<file path="src/rtl/csa_pkg.sv">
// csa_pkg: shared default width, word type and resolver state encoding
package csa_pkg;
  localparam int CSA_WIDTH = 8;
  typedef logic [CSA_WIDTH-1:0] csa_word_t;
  typedef enum logic [1:0] {IDLE, RESOLVE, DONE} csa_res_state_e;
endpackage

</file>
<file path="src/rtl/csa_resolve_step.sv">
// csa_resolve_step: one carry-resolve iteration (s,c) -> (s^c, (s&c)<<1, carry-out)
module csa_resolve_step #(
  parameter int WIDTH = 8
) (
  input  logic [WIDTH-1:0] s,
  input  logic [WIDTH-1:0] c,
  output logic [WIDTH-1:0] s_n,
  output logic [WIDTH-1:0] c_n,
  output logic             cout
);
  logic [WIDTH-1:0] g;
  assign g    = s & c;
  assign s_n  = s ^ c;
  assign c_n  = {g[WIDTH-2:0], 1'b0};
  assign cout = g[WIDTH-1];
endmodule

</file>
<file path="src/rtl/csa_resolver.sv">
// csa_resolver: multi-cycle sum/carry resolver; define CSA_RESOLVER_OVF_EN to add the sticky out_ovf carry-out flag
module csa_resolver
  import csa_pkg::*;
#(
  parameter  int WIDTH = CSA_WIDTH,
  localparam int CNT_W = $clog2(WIDTH + 1)
) (
  input  logic             clk,
  input  logic             rst,
  input  logic             in_valid,
  output logic             in_ready,
  input  logic [WIDTH-1:0] in_sum,
  input  logic [WIDTH-1:0] in_carry,
  output logic             out_valid,
  input  logic             out_ready,
  output logic [WIDTH-1:0] out_result,
  output logic [CNT_W-1:0] out_cycles
`ifdef CSA_RESOLVER_OVF_EN
  ,
  output logic             out_ovf
`endif
);
  csa_res_state_e state_q, state_d;
  logic [WIDTH-1:0] s_q, s_d, c_q, c_d, step_s, step_c;
  logic [CNT_W-1:0] iter_q, iter_d;
  logic step_cout;
  logic accept, stepping;
  csa_resolve_step #(.WIDTH(WIDTH)) u_step (
    .s(s_q), .c(c_q), .s_n(step_s), .c_n(step_c), .cout(step_cout)
  );
  assign in_ready   = state_q == IDLE;
  assign out_valid  = state_q == DONE;
  assign out_result = s_q;
  assign out_cycles = iter_q;
  assign accept     = in_ready && in_valid;
  assign stepping   = state_q == RESOLVE && c_q != '0;
  always_comb begin
    state_d = state_q;
    s_d     = accept ? in_sum : stepping ? step_s : s_q;
    c_d     = accept ? in_carry : stepping ? step_c : c_q;
    iter_d  = accept ? '0 : stepping ? iter_q + 1'b1 : iter_q;
    case (state_q)
      IDLE:    state_d = in_valid ? RESOLVE : IDLE;
      RESOLVE: state_d = c_q == '0 ? DONE : RESOLVE;
      DONE:    state_d = out_ready ? IDLE : DONE;
      default: state_d = IDLE;
    endcase
  end
  always_ff @(posedge clk) begin
    if (rst) begin
      state_q <= IDLE;
      s_q     <= '0;
      c_q     <= '0;
      iter_q  <= '0;
    end else begin
      state_q <= state_d;
      s_q     <= s_d;
      c_q     <= c_d;
      iter_q  <= iter_d;
    end
  end
`ifdef CSA_RESOLVER_OVF_EN
  logic ovf_q, ovf_d;
  assign ovf_d   = accept ? 1'b0 : ovf_q | (stepping & step_cout);
  assign out_ovf = ovf_q;
  always_ff @(posedge clk) ovf_q <= rst ? 1'b0 : ovf_d;
`else
  logic unused_cout;
  assign unused_cout = step_cout;
`endif
endmodule

</file>
<file path="config.mk">
export PLATFORM = asap7
export DESIGN_NAME = csa_resolver
export DESIGN_NICKNAME = d
export VERILOG_FILES = /design/src/rtl/csa_pkg.sv /design/src/rtl/csa_resolve_step.sv /design/src/rtl/csa_resolver.sv
export SDC_FILE = /design/constraint.sdc
export NUM_CORES = 1
export LEC_CHECK = 0
export BUFFER_PORTS_ARGS = -buffer_cell BUFx2_ASAP7_75t_R
export CAP_MARGIN = 0
export CORE_UTILIZATION = 49
export CORNER = WC
export DETAILED_ROUTE_END_ITERATION = 8
export GPL_TIMING_DRIVEN = 0
export MAX_ROUTING_LAYER = M5
export PLACE_DENSITY_LB_ADDON = 0.2
export SYNTH_ARGS = -nofsm -noshare
export SYNTH_HDL_FRONTEND = slang
export SYNTH_SLANG_ARGS = --single-unit
</file>
<file path="constraint.sdc">
# times in ps, capacitances in fF
create_clock -name clk -period 350 [get_ports clk]
set_clock_uncertainty 15 [all_clocks]
set_input_delay 52.5 -clock clk [delete_from_list [all_inputs] [get_ports clk]]
set_output_delay 52.5 -clock clk [all_outputs]
set_load 1 [all_outputs]
</file>
==> metrics.md, run 1 <==
| Metric | Value |
|---|---|
| Power share of the clock group | 0.178 |
| Number of clock sinks | 22 |
| Area enclosed by the die boundary | 66.4 sq um |
| Hold/Removal Path Class | input port to register |
| Starting Density | 0.511 |
| Area growth syn-to-layout | 39.0% |
| Fin Hold WS | just over 5 ps |
| Required time reported for the critical path endpoint | 386 ps |
| Placement Cell Area | around 22 sq um |
| RD Place Congestion | between 0.5 and 0.6 |
| Delay of the slowest cell on the worst path | about 87 ps |
| CTS Root Cell | BUFx2 |
| Source-to-sink clock delay at the later pin of the worst-skew pair | 72 ps |
| Tcrit/Tclk final | 1.02 |
| Maximum number of pins on one net before global-route repair | 13 |
| Path type of the worst setup path | register to register |
| Fraction of final layout cells with drive strength greater than 1 | 0.557 |
| Average wire length per cell after detail routing | approximately 1.6 um |
| Vias in the first global route | around 1.6k |
| Summed negative setup slack over all endpoints | -31.2 ps |
| Detailed placer's ending HPWL | 278 um |
| Initial DRC Count | 43 |
| Headroom to the max-slew limit | 0.722 |
| Maximum resistive drop on vdd | 2.30 mV |
| Power, Total | 167 uW |
| Maximum fanout along the worst path | 5 |
| Post-route insts no fill | about 250 |
| Areal power density over the cells | 6470 nW/um^2 |
| Final hold violations | 0 |
| Synth cell types | 24 |
| Yosys Warn Count | 1 |
| Most used cells in the layout excluding fill and tap cells | 65 x BUFx2, 22 x DFFHQNx1, 20 x INVx1 |
| Total gr overflow | 0 |
| I/O pins | 34 |
| Register bit count reported by yosys | 22 |
| Global-route wire length before repair | 705 um |
| Standard cell with the maximum stage delay on the critical path | DFFHQNx1 |
| Slew of the pin with the lowest slew margin | 89.1 ps |
| Row Count | 22 |
| Total buffers and inverters traversed by the critical path | 4 |
| M2 routed wirelength after detailed routing | 154 um |
| Kind of end point of the critical path | register |
| Drt via density | approximately 6.3 |
| Chain of cells forming the critical path | BUFx3, INVx3, BUFx6f, BUFx6f, OR4x1, OA211x2, AOI211x1 |
| Global-route usage over all layers | 0.106 |
| Status | finished, violations left |
| Minimum setup slack after placement | -36.3 ps |
| Mapped Area | 18.5 sq um |
| Power share of the combinational group | 0.390 |
| Final routed wirelength across all metal layers | 413 um |
| CP delay by family, top | buffers and inverters |
| Routed length on M3 | 204 um |
| Library cell appearing most often on the critical path | BUFx6f |
| Die Span Y | 8.15 um |
| Mean instance size in the synthesized netlist | 0.131 sq um |
| Internal portion of total power | 113 uW |
| Crit path time final | 357 ps |
| Count of unresolved DRC violations after routing | 0 |
| Final Max Slew Viols | 0 |
| Horizontal die dimension | 8.15 um |
| DR WL M4 | 37 um |
| Max Root-Sink Buffers | 2 |
| Clock edge transition at the registers on the reported setup and hold paths | between 60 and 70 ps |
| Sequential cell fraction of total power | 0.432 |
| Switching portion of total power | 0.318 |
| Mapped Nets | 162 |
| Port Buffers | 32 |
| Number of clock buffers inserted by TritonCTS | 3 |
| Post-route setup slack | -6.93 ps |
| Most common library cell in the layout ignoring fill and taps | BUFx2 |
| Number of H-tree levels | 1 |
| Maxcap violations | 0 |
| Placed Instances | between 200 and 250 |
| Post-layout utilization of the core | 0.711 |
| Number of antenna-violating nets in the routed design | 0 |
| Design Area, Final | 25.8 sq um |
| Violations in the final reports | negative setup slack |
| Final net count | 231 |
| Number of diodes | 0 |
| Number of search-and-repair iterations in the first detailed-routing pass | 3 |
| Final setup violating endpoints | 7 |
| Gate Count Post-Synth | 142 |
| Core footprint | 36.2 sq um |
| Max frequency | about 2.8 GHz |
| Leakage power total | approximately 330 nW |
| Data arrival time at the worst-slack endpoint | 393 ps |
| Startpoint type of the worst setup path | register |
| Power spent charging and discharging nets | between 50 and 60 uW |
| Vias | 1,588 |
| RSZ-0062 raised after global routing | true |
| Clock tree from TritonCTS | done |
| Share of synthesized area occupied by flip-flops and latches | 0.346 |
[flip-flops by register name, indices dropped and copies added (netlist names)]
register and flops:
out_cycles 4, out_result 8, c_q 8, state_q 2
[synthesized netlist by cell type]
cell      count  area share
AND2x2        5       0.024
AND2x4        1      0.0079
AND3x1        5       0.024
AND4x1        2       0.011
AO211x2       1       0.013
AO31x2        1       0.013
AO32x1        1      0.0063
AOI211x1     12        0.11
BUFx2         9       0.035
BUFx3         3       0.014
BUFx6f        1      0.0079
DFFHQNx1     22        0.35
INVx1        21       0.050
INVx2         1      0.0031
NAND2x1       1      0.0047
NAND2x2       2       0.016
NOR2x1        2      0.0094
OA211x2      15       0.094
OA21x2        6       0.033
OAI21x1      12       0.076
OR2x2         1      0.0047
OR3x1         9       0.042
OR4x1         8       0.044
XNOR2x2       1      0.0087
[worst register-to-register path, stage delays in order, from the launching register on]
cell	delay (ps)
DFFHQNx1	87
BUFx3	36
INVx3	14
BUFx6f	28
BUFx6f	27
OR4x1	50
OA211x2	56
AOI211x1	22
[layout make-up]
class,count,area [sq um]
Fill cell,188,10.5
Multi-Input combinational cell,85,10.2
Sequential cell,22,6.42
Timing Repair Buffer,68,5.37
Tap cell,44,1.28
Buffer,9,1.11
Inverter,22,1.01
Clock buffer,4,0.335
[power groups by stage]
stage	registers, mW	logic (mW)	clock network, mW
finish	0.0721	0.0650	0.0296
detailed placement	0.0762	0.0495	0
global placement	0.0761	0.0492	0
floorplan	0.0750	0.0386	0
CTS	0.0720	0.0627	0.0296
global route	0.0725	0.0680	0.0313
[per-layer routing]
layer,vias to the layer above,GRT usage,share of wire
M1,639,-,-
M2,820,0.181,0.37
M3,105,0.166,0.49
M4,24,0.0180,0.090
M5,0,0.0292,0.041
M6,0,-,0
M7,-,-,0
[path summary, 6_finish.rpt]
check / cells past startpoint / slack [ps] / endpoint / startpoint
hold / removal: 3 / 5 / out_result[4] / rst
setup reg to reg: 7 / -7 / c_q[1] / state_q[1]
setup / recovery: 7 / -7 / c_q[1] / state_q[1]
hold reg to reg: 2 / 88 / out_cycles[3] / out_cycles[3]
[cell families after synthesis]
logic type	after synthesis	share of synthesized area
compound gates	48	0.348
simple gates	36	0.187
buf+inv	35	0.110
flops	22	0.346
xor+xnor	1	0.00865
[timing repair]
action,in CTS,in global routing
resized for setup,15,11
setup endpoints to repair,22,20
hold buffers,13,1
endpoints found under the hold margin,12,1
setup buffers,20,1
gates cloned,0,1
pin swaps,10,7
Note: power is estimated with default switching activity, not from simulation.
==> run 2: changes to the inputs <==
--- a/config.mk
+++ b/config.mk
@@ -7,7 +7,7 @@
 export LEC_CHECK = 0
 export BUFFER_PORTS_ARGS = -buffer_cell BUFx2_ASAP7_75t_R
 export CAP_MARGIN = 0
-export CORE_UTILIZATION = 49
+export CORE_UTILIZATION = 50
 export CORNER = WC
 export DETAILED_ROUTE_END_ITERATION = 8
 export GPL_TIMING_DRIVEN = 0
==> constraint.sdc (replaced) <==
# times in ps, capacitances in fF
create_clock -name clk -period 460 [get_ports clk]
set_clock_uncertainty 15 [all_clocks]
set_input_delay 69 -clock clk [delete_from_list [all_inputs] [get_ports clk]]
set_output_delay 69 -clock clk [all_outputs]
set_load 1 [all_outputs]
==> run 2 against run 1 <==
The run now ends clean. Sequential share of layout area rose by 3.6 points. Largest power group unchanged. Global-route usage fell by 1.1 points. Combinational power fell by 42%. Critical path depth fell by 2. Die area fell by 1.5%. Worst hold slack got worse by 0.80 ps. Sequential cell count did not move. Worst setup slack improved by 48 ps. Non-clock buffer count fell by 31. Cell area fell by 13%.
==> metrics.md, run 2 (synthesis results as in run 1) <==
| Metric | Value |
|---|---|
| Status | finished clean |
| Fraction of final layout cells with drive strength greater than 1 | 0.469 |
| Headroom to the max-slew limit | 0.723 |
| Core footprint | 35.9 sq um |
| Post-route insts no fill | 223 |
| Design Area, Final | 22.5 sq um |
| Startpoint type of the worst setup path | register |
| Most common library cell in the layout ignoring fill and taps | BUFx2 |
| Max frequency | about 2.4 GHz |
| Number of diodes | 0 |
| Row Count | 22 |
| Maximum resistive drop on vdd | 1.65 mV |
| Global-route wire length before repair | 623 um |
| Capture point of the worst reg-to-reg path | state_q[0] |
| Power share of the combinational group | 0.330 |
| Source-to-sink clock delay at the later pin of the worst-skew pair | 74 ps |
| I/O pins | 34 |
| Kind of end point of the critical path | output pin |
| Global-route usage over all layers | 0.0953 |
| Maximum number of pins on one net before global-route repair | 14 |
| Number of clock buffers inserted by TritonCTS | 3 |
| Areal power density over the cells | 5090 nW/um^2 |
| Worst Hold Depth | 3 |
| Most used cells in the layout excluding fill and tap cells | 45 x BUFx2, 22 x DFFHQNx1, 21 x INVx1 |
| Placed Instances | 218 |
| Area growth syn-to-layout | 21.5% |
| Hold buffer count at cts | 1 |
| Switching portion of total power | 0.332 |
| Number of search-and-repair iterations in the first detailed-routing pass | 2 |
| Final hold violations | 0 |
| Power, Total | 115 uW |
| Total gr overflow | 0 |
| Clock edge transition at the registers on the reported setup and hold paths | roughly 64 ps |
| Die Span Y | just over 8 um |
| Tcrit/Tclk final | 0.911 |
| Leakage power total | 259 nW |
| Internal portion of total power | 76.4 uW |
| Required time reported for the critical path endpoint | 376 ps |
| Data arrival time at the worst-slack endpoint | 335 ps |
| Launch instance of the worst register-to-register path | c_q[0] |
| Horizontal die dimension | 8.09 um |
| Power share of the clock group | 0.179 |
| Vias in the first global route | 1,388 |
| Post-CTS setup buffer count | 0 |
| Summed negative setup slack over all endpoints | 0 ps |
| Port Buffers | 32 |
| Flop2flop setup slack | 50 ps |
| Final Max Slew Viols | 0 |
| Detailed placer's ending HPWL | around 280 um |
| Average wire length per cell after detail routing | 1.66 um |
| Clock tree from TritonCTS | done |
| Starting Density | 0.516 |
| Maxcap violations | 0 |
| Power spent charging and discharging nets | 38.1 uW |
| Final net count | 200 |
| Count of unresolved DRC violations after routing | 0 |
| Hold Path End | c_q[1] |
| Path type of the worst setup path | register to output pin |
| Hold path start | in_carry[1] |
| Placement Cell Area | 22.1 sq um |
| Vias | ~1.4k |
| Area enclosed by the die boundary | around 65 sq um |
| Number of clock sinks | 22 |
| Initial DRC Count | 34 |
| Drt via density | about 6.5 |
| Crit path time final | 419 ps |
| Number of H-tree levels | 1 |
| Max Root-Sink Buffers | 2 |
| Final routed wirelength across all metal layers | 371 um |
| Path depth of the worst reg2reg path | 5 |
| Final setup violating endpoints | 0 |
| RSZ-0062 raised after global routing | false |
| Sequential cell fraction of total power | 0.490 |
| Resized cells post-CTS | 0 |
| RD Place Congestion | 0.512 |
| Maximum fanout along the worst path | 10 |
| Post-layout utilization of the core | 0.627 |
| Slew of the pin with the lowest slew margin | 88.5 ps |
| CTS Root Cell | BUFx2 |
| Hold/Removal Path Class | input port to register |
| Number of antenna-violating nets in the routed design | 0 |
-- run 2: how the worst max path moves through the flow --
stage | endpoint | start | slack (ps)
2_1_floorplan | state_q[0] | c_q[0] | 90
3_3_place_gp | state_q[0] | c_q[0] | 63
3_5_place_dp | state_q[0] | c_q[0] | 59
4_1_cts | out_valid | state_q[1] | 42
5_1_grt | out_valid | state_q[1] | 29
6_report | out_valid | state_q[1] | 41
-- run 2: power by group through the flow --
stage                     Sequential [mW]  Combinational, mW  Clock (mW)
after CTS                          0.0562             0.0381      0.0208
final                              0.0562             0.0379      0.0205
after global placement             0.0579             0.0374           0
after floorplan                    0.0571             0.0294           0
after global routing               0.0567             0.0398      0.0219
after detailed placement           0.0581             0.0378           0
-- run 2: through the flow --
step / setup slack [ps] / hold WS, ps
3_3_place_gp: 63.2 / 87.4
6_report: 41.0 / 4.36
3_5_place_dp: 59.2 / 89.4
5_1_grt: 29.2 / 1.06
4_1_cts: 42.0 / 3.94
2_1_floorplan: 89.8 / 67.9
-- run 2: critical path: stages (launching register included) --
cell      delay (ps)
DFFHQNx1          87
BUFx3             43
INVx2             16
BUFx2             48
AND2x2            40
BUFx2             27
-- run 2: layout make-up --
class / count / area, sq um
buffer: 13 / 1.06
clock buffer: 3 / 0.219
clock inverter: 1 / 0.0729
fill: 210 / 13.4
inverter: 22 / 0.977
multi-input combinational: 85 / 10.1
sequential: 22 / 6.42
tap: 44 / 1.28
timing repair buffer: 33 / 2.41
-- run 2: per-layer routing --
layer,global-route usage,wire (um)
M4,0.0164,32
M7,-,0
M3,0.150,184
M2,0.155,134
M6,-,0
M5,0.0337,21
==> run 3: changes to the inputs <==
==> constraint.sdc (replaced) <==
# times in ps, capacitances in fF
create_clock -name clk -period 460 [get_ports clk]
set_clock_uncertainty 15 [all_clocks]
set_input_delay 138 -clock clk [delete_from_list [all_inputs] [get_ports clk]]
set_output_delay 138 -clock clk [all_outputs]
set_load 1 [all_outputs]
==> run 3 against run 2 <==
Sequential power is essentially flat. First-iteration DRC count grew 21%. Global-route usage is essentially flat. Via count shrank 0.41%. Largest cell class unchanged. Clock power is essentially flat. Power grew 0.33%. Highest routed layer unchanged. Sequential share of layout area grew 0.055 points. Utilization shrank 0.12 points. Die area is the same. Combinational power grew 2%. Critical path type unchanged.
==> metrics.md, run 3 (synthesis results as in run 1) <==
| Metric | Value |
|---|---|
| Total buffers and inverters traversed by the critical path | 3 |
| Number of diodes | 0 |
| Global-route usage over all layers | 0.0955 |
| Initial DRC Count | 41 |
| Chain of cells forming the critical path | BUFx3, INVx4, AND2x2, BUFx2 |
| Path depth of the worst reg2reg path | 5 |
| Post-route insts no fill | 222 |
| Status | finished clean |
| Number of clock buffers inserted by TritonCTS | 3 |
| Flop2flop setup slack | 50 ps |
| Fraction of final layout cells with drive strength greater than 1 | 0.466 |
| Max frequency | approximately 2.2 GHz |
| Clock edge transition at the registers on the reported setup and hold paths | 64 ps |
| CP delay by family, top | buffers and inverters |
| Maximum number of pins on one net before global-route repair | 14 |
| Max Root-Sink Buffers | 2 |
| Path type of the worst setup path | register to output pin |
| Vias | 1,442 |
| Required time reported for the critical path endpoint | 307 ps |
| Leakage power total | 259 nW |
| Count of unresolved DRC violations after routing | 0 |
| Port Buffers | 32 |
| Hold Path End | out_result[4] |
| Capture point of the worst reg-to-reg path | state_q[0] |
| Data arrival time at the worst-slack endpoint | 295 ps |
| Power share of the combinational group | 0.335 |
| Power share of the clock group | 0.180 |
| Average wire length per cell after detail routing | 1.68 um |
| Area growth syn-to-layout | 21.2% |
| Vias in the first global route | 1,385 |
| Die Span Y | around 8 um |
| Row Count | 22 |
| DR WL M4 | 32 um |
| Final setup violating endpoints | 0 |
| Source-to-sink clock delay at the later pin of the worst-skew pair | 74 ps |
| Maxcap violations | 0 |
| Post-route setup slack | 11.9 ps |
| Maximum fanout along the worst path | 11 |
| Switching portion of total power | 0.334 |
| Drt via density | 6.50 |
| Placement Cell Area | about 22 sq um |
| Most used cells in the layout excluding fill and tap cells | 44 x BUFx2, 22 x DFFHQNx1, 21 x INVx1 |
| Final routed wirelength across all metal layers | roughly 370 um |
| Placed Instances | approximately 220 |
| Number of H-tree levels | 1 |
| Horizontal die dimension | 8.09 um |
| Total gr overflow | 0 |
| Detailed placer's ending HPWL | 282 um |
| Most common library cell in the layout ignoring fill and taps | BUFx2 |
| Power spent charging and discharging nets | ~38 uW |
| Kind of end point of the critical path | output pin |
| Slew of the pin with the lowest slew margin | 90.2 ps |
| Number of antenna-violating nets in the routed design | 0 |
| Design Area, Final | 22.5 sq um |
| Hold/Removal Path Class | input port to register |
| Final hold violations | 0 |
| M2 routed wirelength after detailed routing | around 140 um |
| Start point of the critical path | state_q[1] |
| Launch instance of the worst register-to-register path | c_q[0] |
| Core footprint | 35.9 sq um |
| Startpoint type of the worst setup path | register |
| Minimum setup slack after placement | 43.3 ps |
| Crit path time final | 448 ps |
| Final Max Slew Viols | 0 |
| Internal portion of total power | between 70 and 80 uW |
| I/O pins | 34 |
| RSZ-0062 raised after global routing | false |
| Number of clock sinks | 22 |
| Standard cell with the maximum stage delay on the critical path | DFFHQNx1 |
| Number of search-and-repair iterations in the first detailed-routing pass | 2 |
| Sequential cell fraction of total power | 0.486 |
| CTS Root Cell | BUFx2 |
| Routed length on M3 | 182 um |
| Maximum resistive drop on vdd | 1.65 mV |
| Starting Density | 0.516 |
| Clock tree from TritonCTS | done |
| Global-route wire length before repair | 623 um |
| Hold path start | rst |
| Final net count | 199 |
| RD Place Congestion | ~0.51 |
| Delay of the slowest cell on the worst path | 88 ps |
| Tcrit/Tclk final | 0.974 |
| Area enclosed by the die boundary | 65.4 sq um |
| Headroom to the max-slew limit | 0.718 |
| Worst Hold Depth | 2 |
| Areal power density over the cells | 5120 nW/um^2 |
| Summed negative setup slack over all endpoints | 0 ps |
-- run 3: cell types whose count changed in the layout (fill, tap and decap cells not counted) --
| cell | before | now |
|---|---|---|
| BUFx2 | 45 | 44 |
| INVx4 | 0 | 1 |
| INVx2 | 1 | 0 |
-- run 3: worst max path at each step --
stage                          endpoint  cells past startpoint
after floorplan              state_q[0]                      5
after global placement    out_result[2]                      7
after detailed placement  out_result[2]                      7
after CTS                     out_valid                      4
after global routing          out_valid                      4
final                         out_valid                      4
-- run 3: metal layers --
| layer | GRT usage | share of wire | vias to the layer above |
|---|---|---|---|
| M5 | 0.0337 | 0.056 | 0 |
| M6 | - | 0 | 0 |
| M2 | 0.158 | 0.36 | 736 |
| M3 | 0.148 | 0.49 | 106 |
| M4 | 0.0164 | 0.086 | 25 |
| M1 | - | - | 575 |
| M7 | - | 0 | - |
-- run 3: layout make-up --
class | count | area, sq um
inverter | 22 | 1.01
fill | 214 | 13.5
sequential | 22 | 6.42
timing repair buffer | 33 | 2.41
multi-input combinational | 85 | 10.1
clock inverter | 1 | 0.0729
tap | 44 | 1.28
buffer | 12 | 0.991
clock buffer | 3 | 0.219
-- run 3: what timing repair did --
item	CTS	global route
setup buffers	1	0
resized for setup	1	1
setup endpoints to repair	1	1
gates cloned	0	0
hold buffers	0	0
-- run 3: stage by stage --
step / util / power, mW / hold slack [ps]
5_1_grt: 0.625 / 0.119 / 63.8
3_3_place_gp: 0.616 / 0.0953 / 87.4
2_1_floorplan: - / 0.0865 / 84.9
3_5_place_dp: 0.616 / 0.0958 / 89.4
4_1_cts: 0.625 / 0.115 / 65.3
6_report: 0.625 / 0.115 / 65.9
-- run 3: power groups by stage --
stage | clock [mW] | combinational, mW | sequential, mW
after global routing | 0.0219 | 0.0403 | 0.0564
after CTS | 0.0208 | 0.0385 | 0.0559
after floorplan | 0 | 0.0294 | 0.0571
after detailed placement | 0 | 0.0378 | 0.0581
after global placement | 0 | 0.0374 | 0.0579
final | 0.0207 | 0.0385 | 0.0559
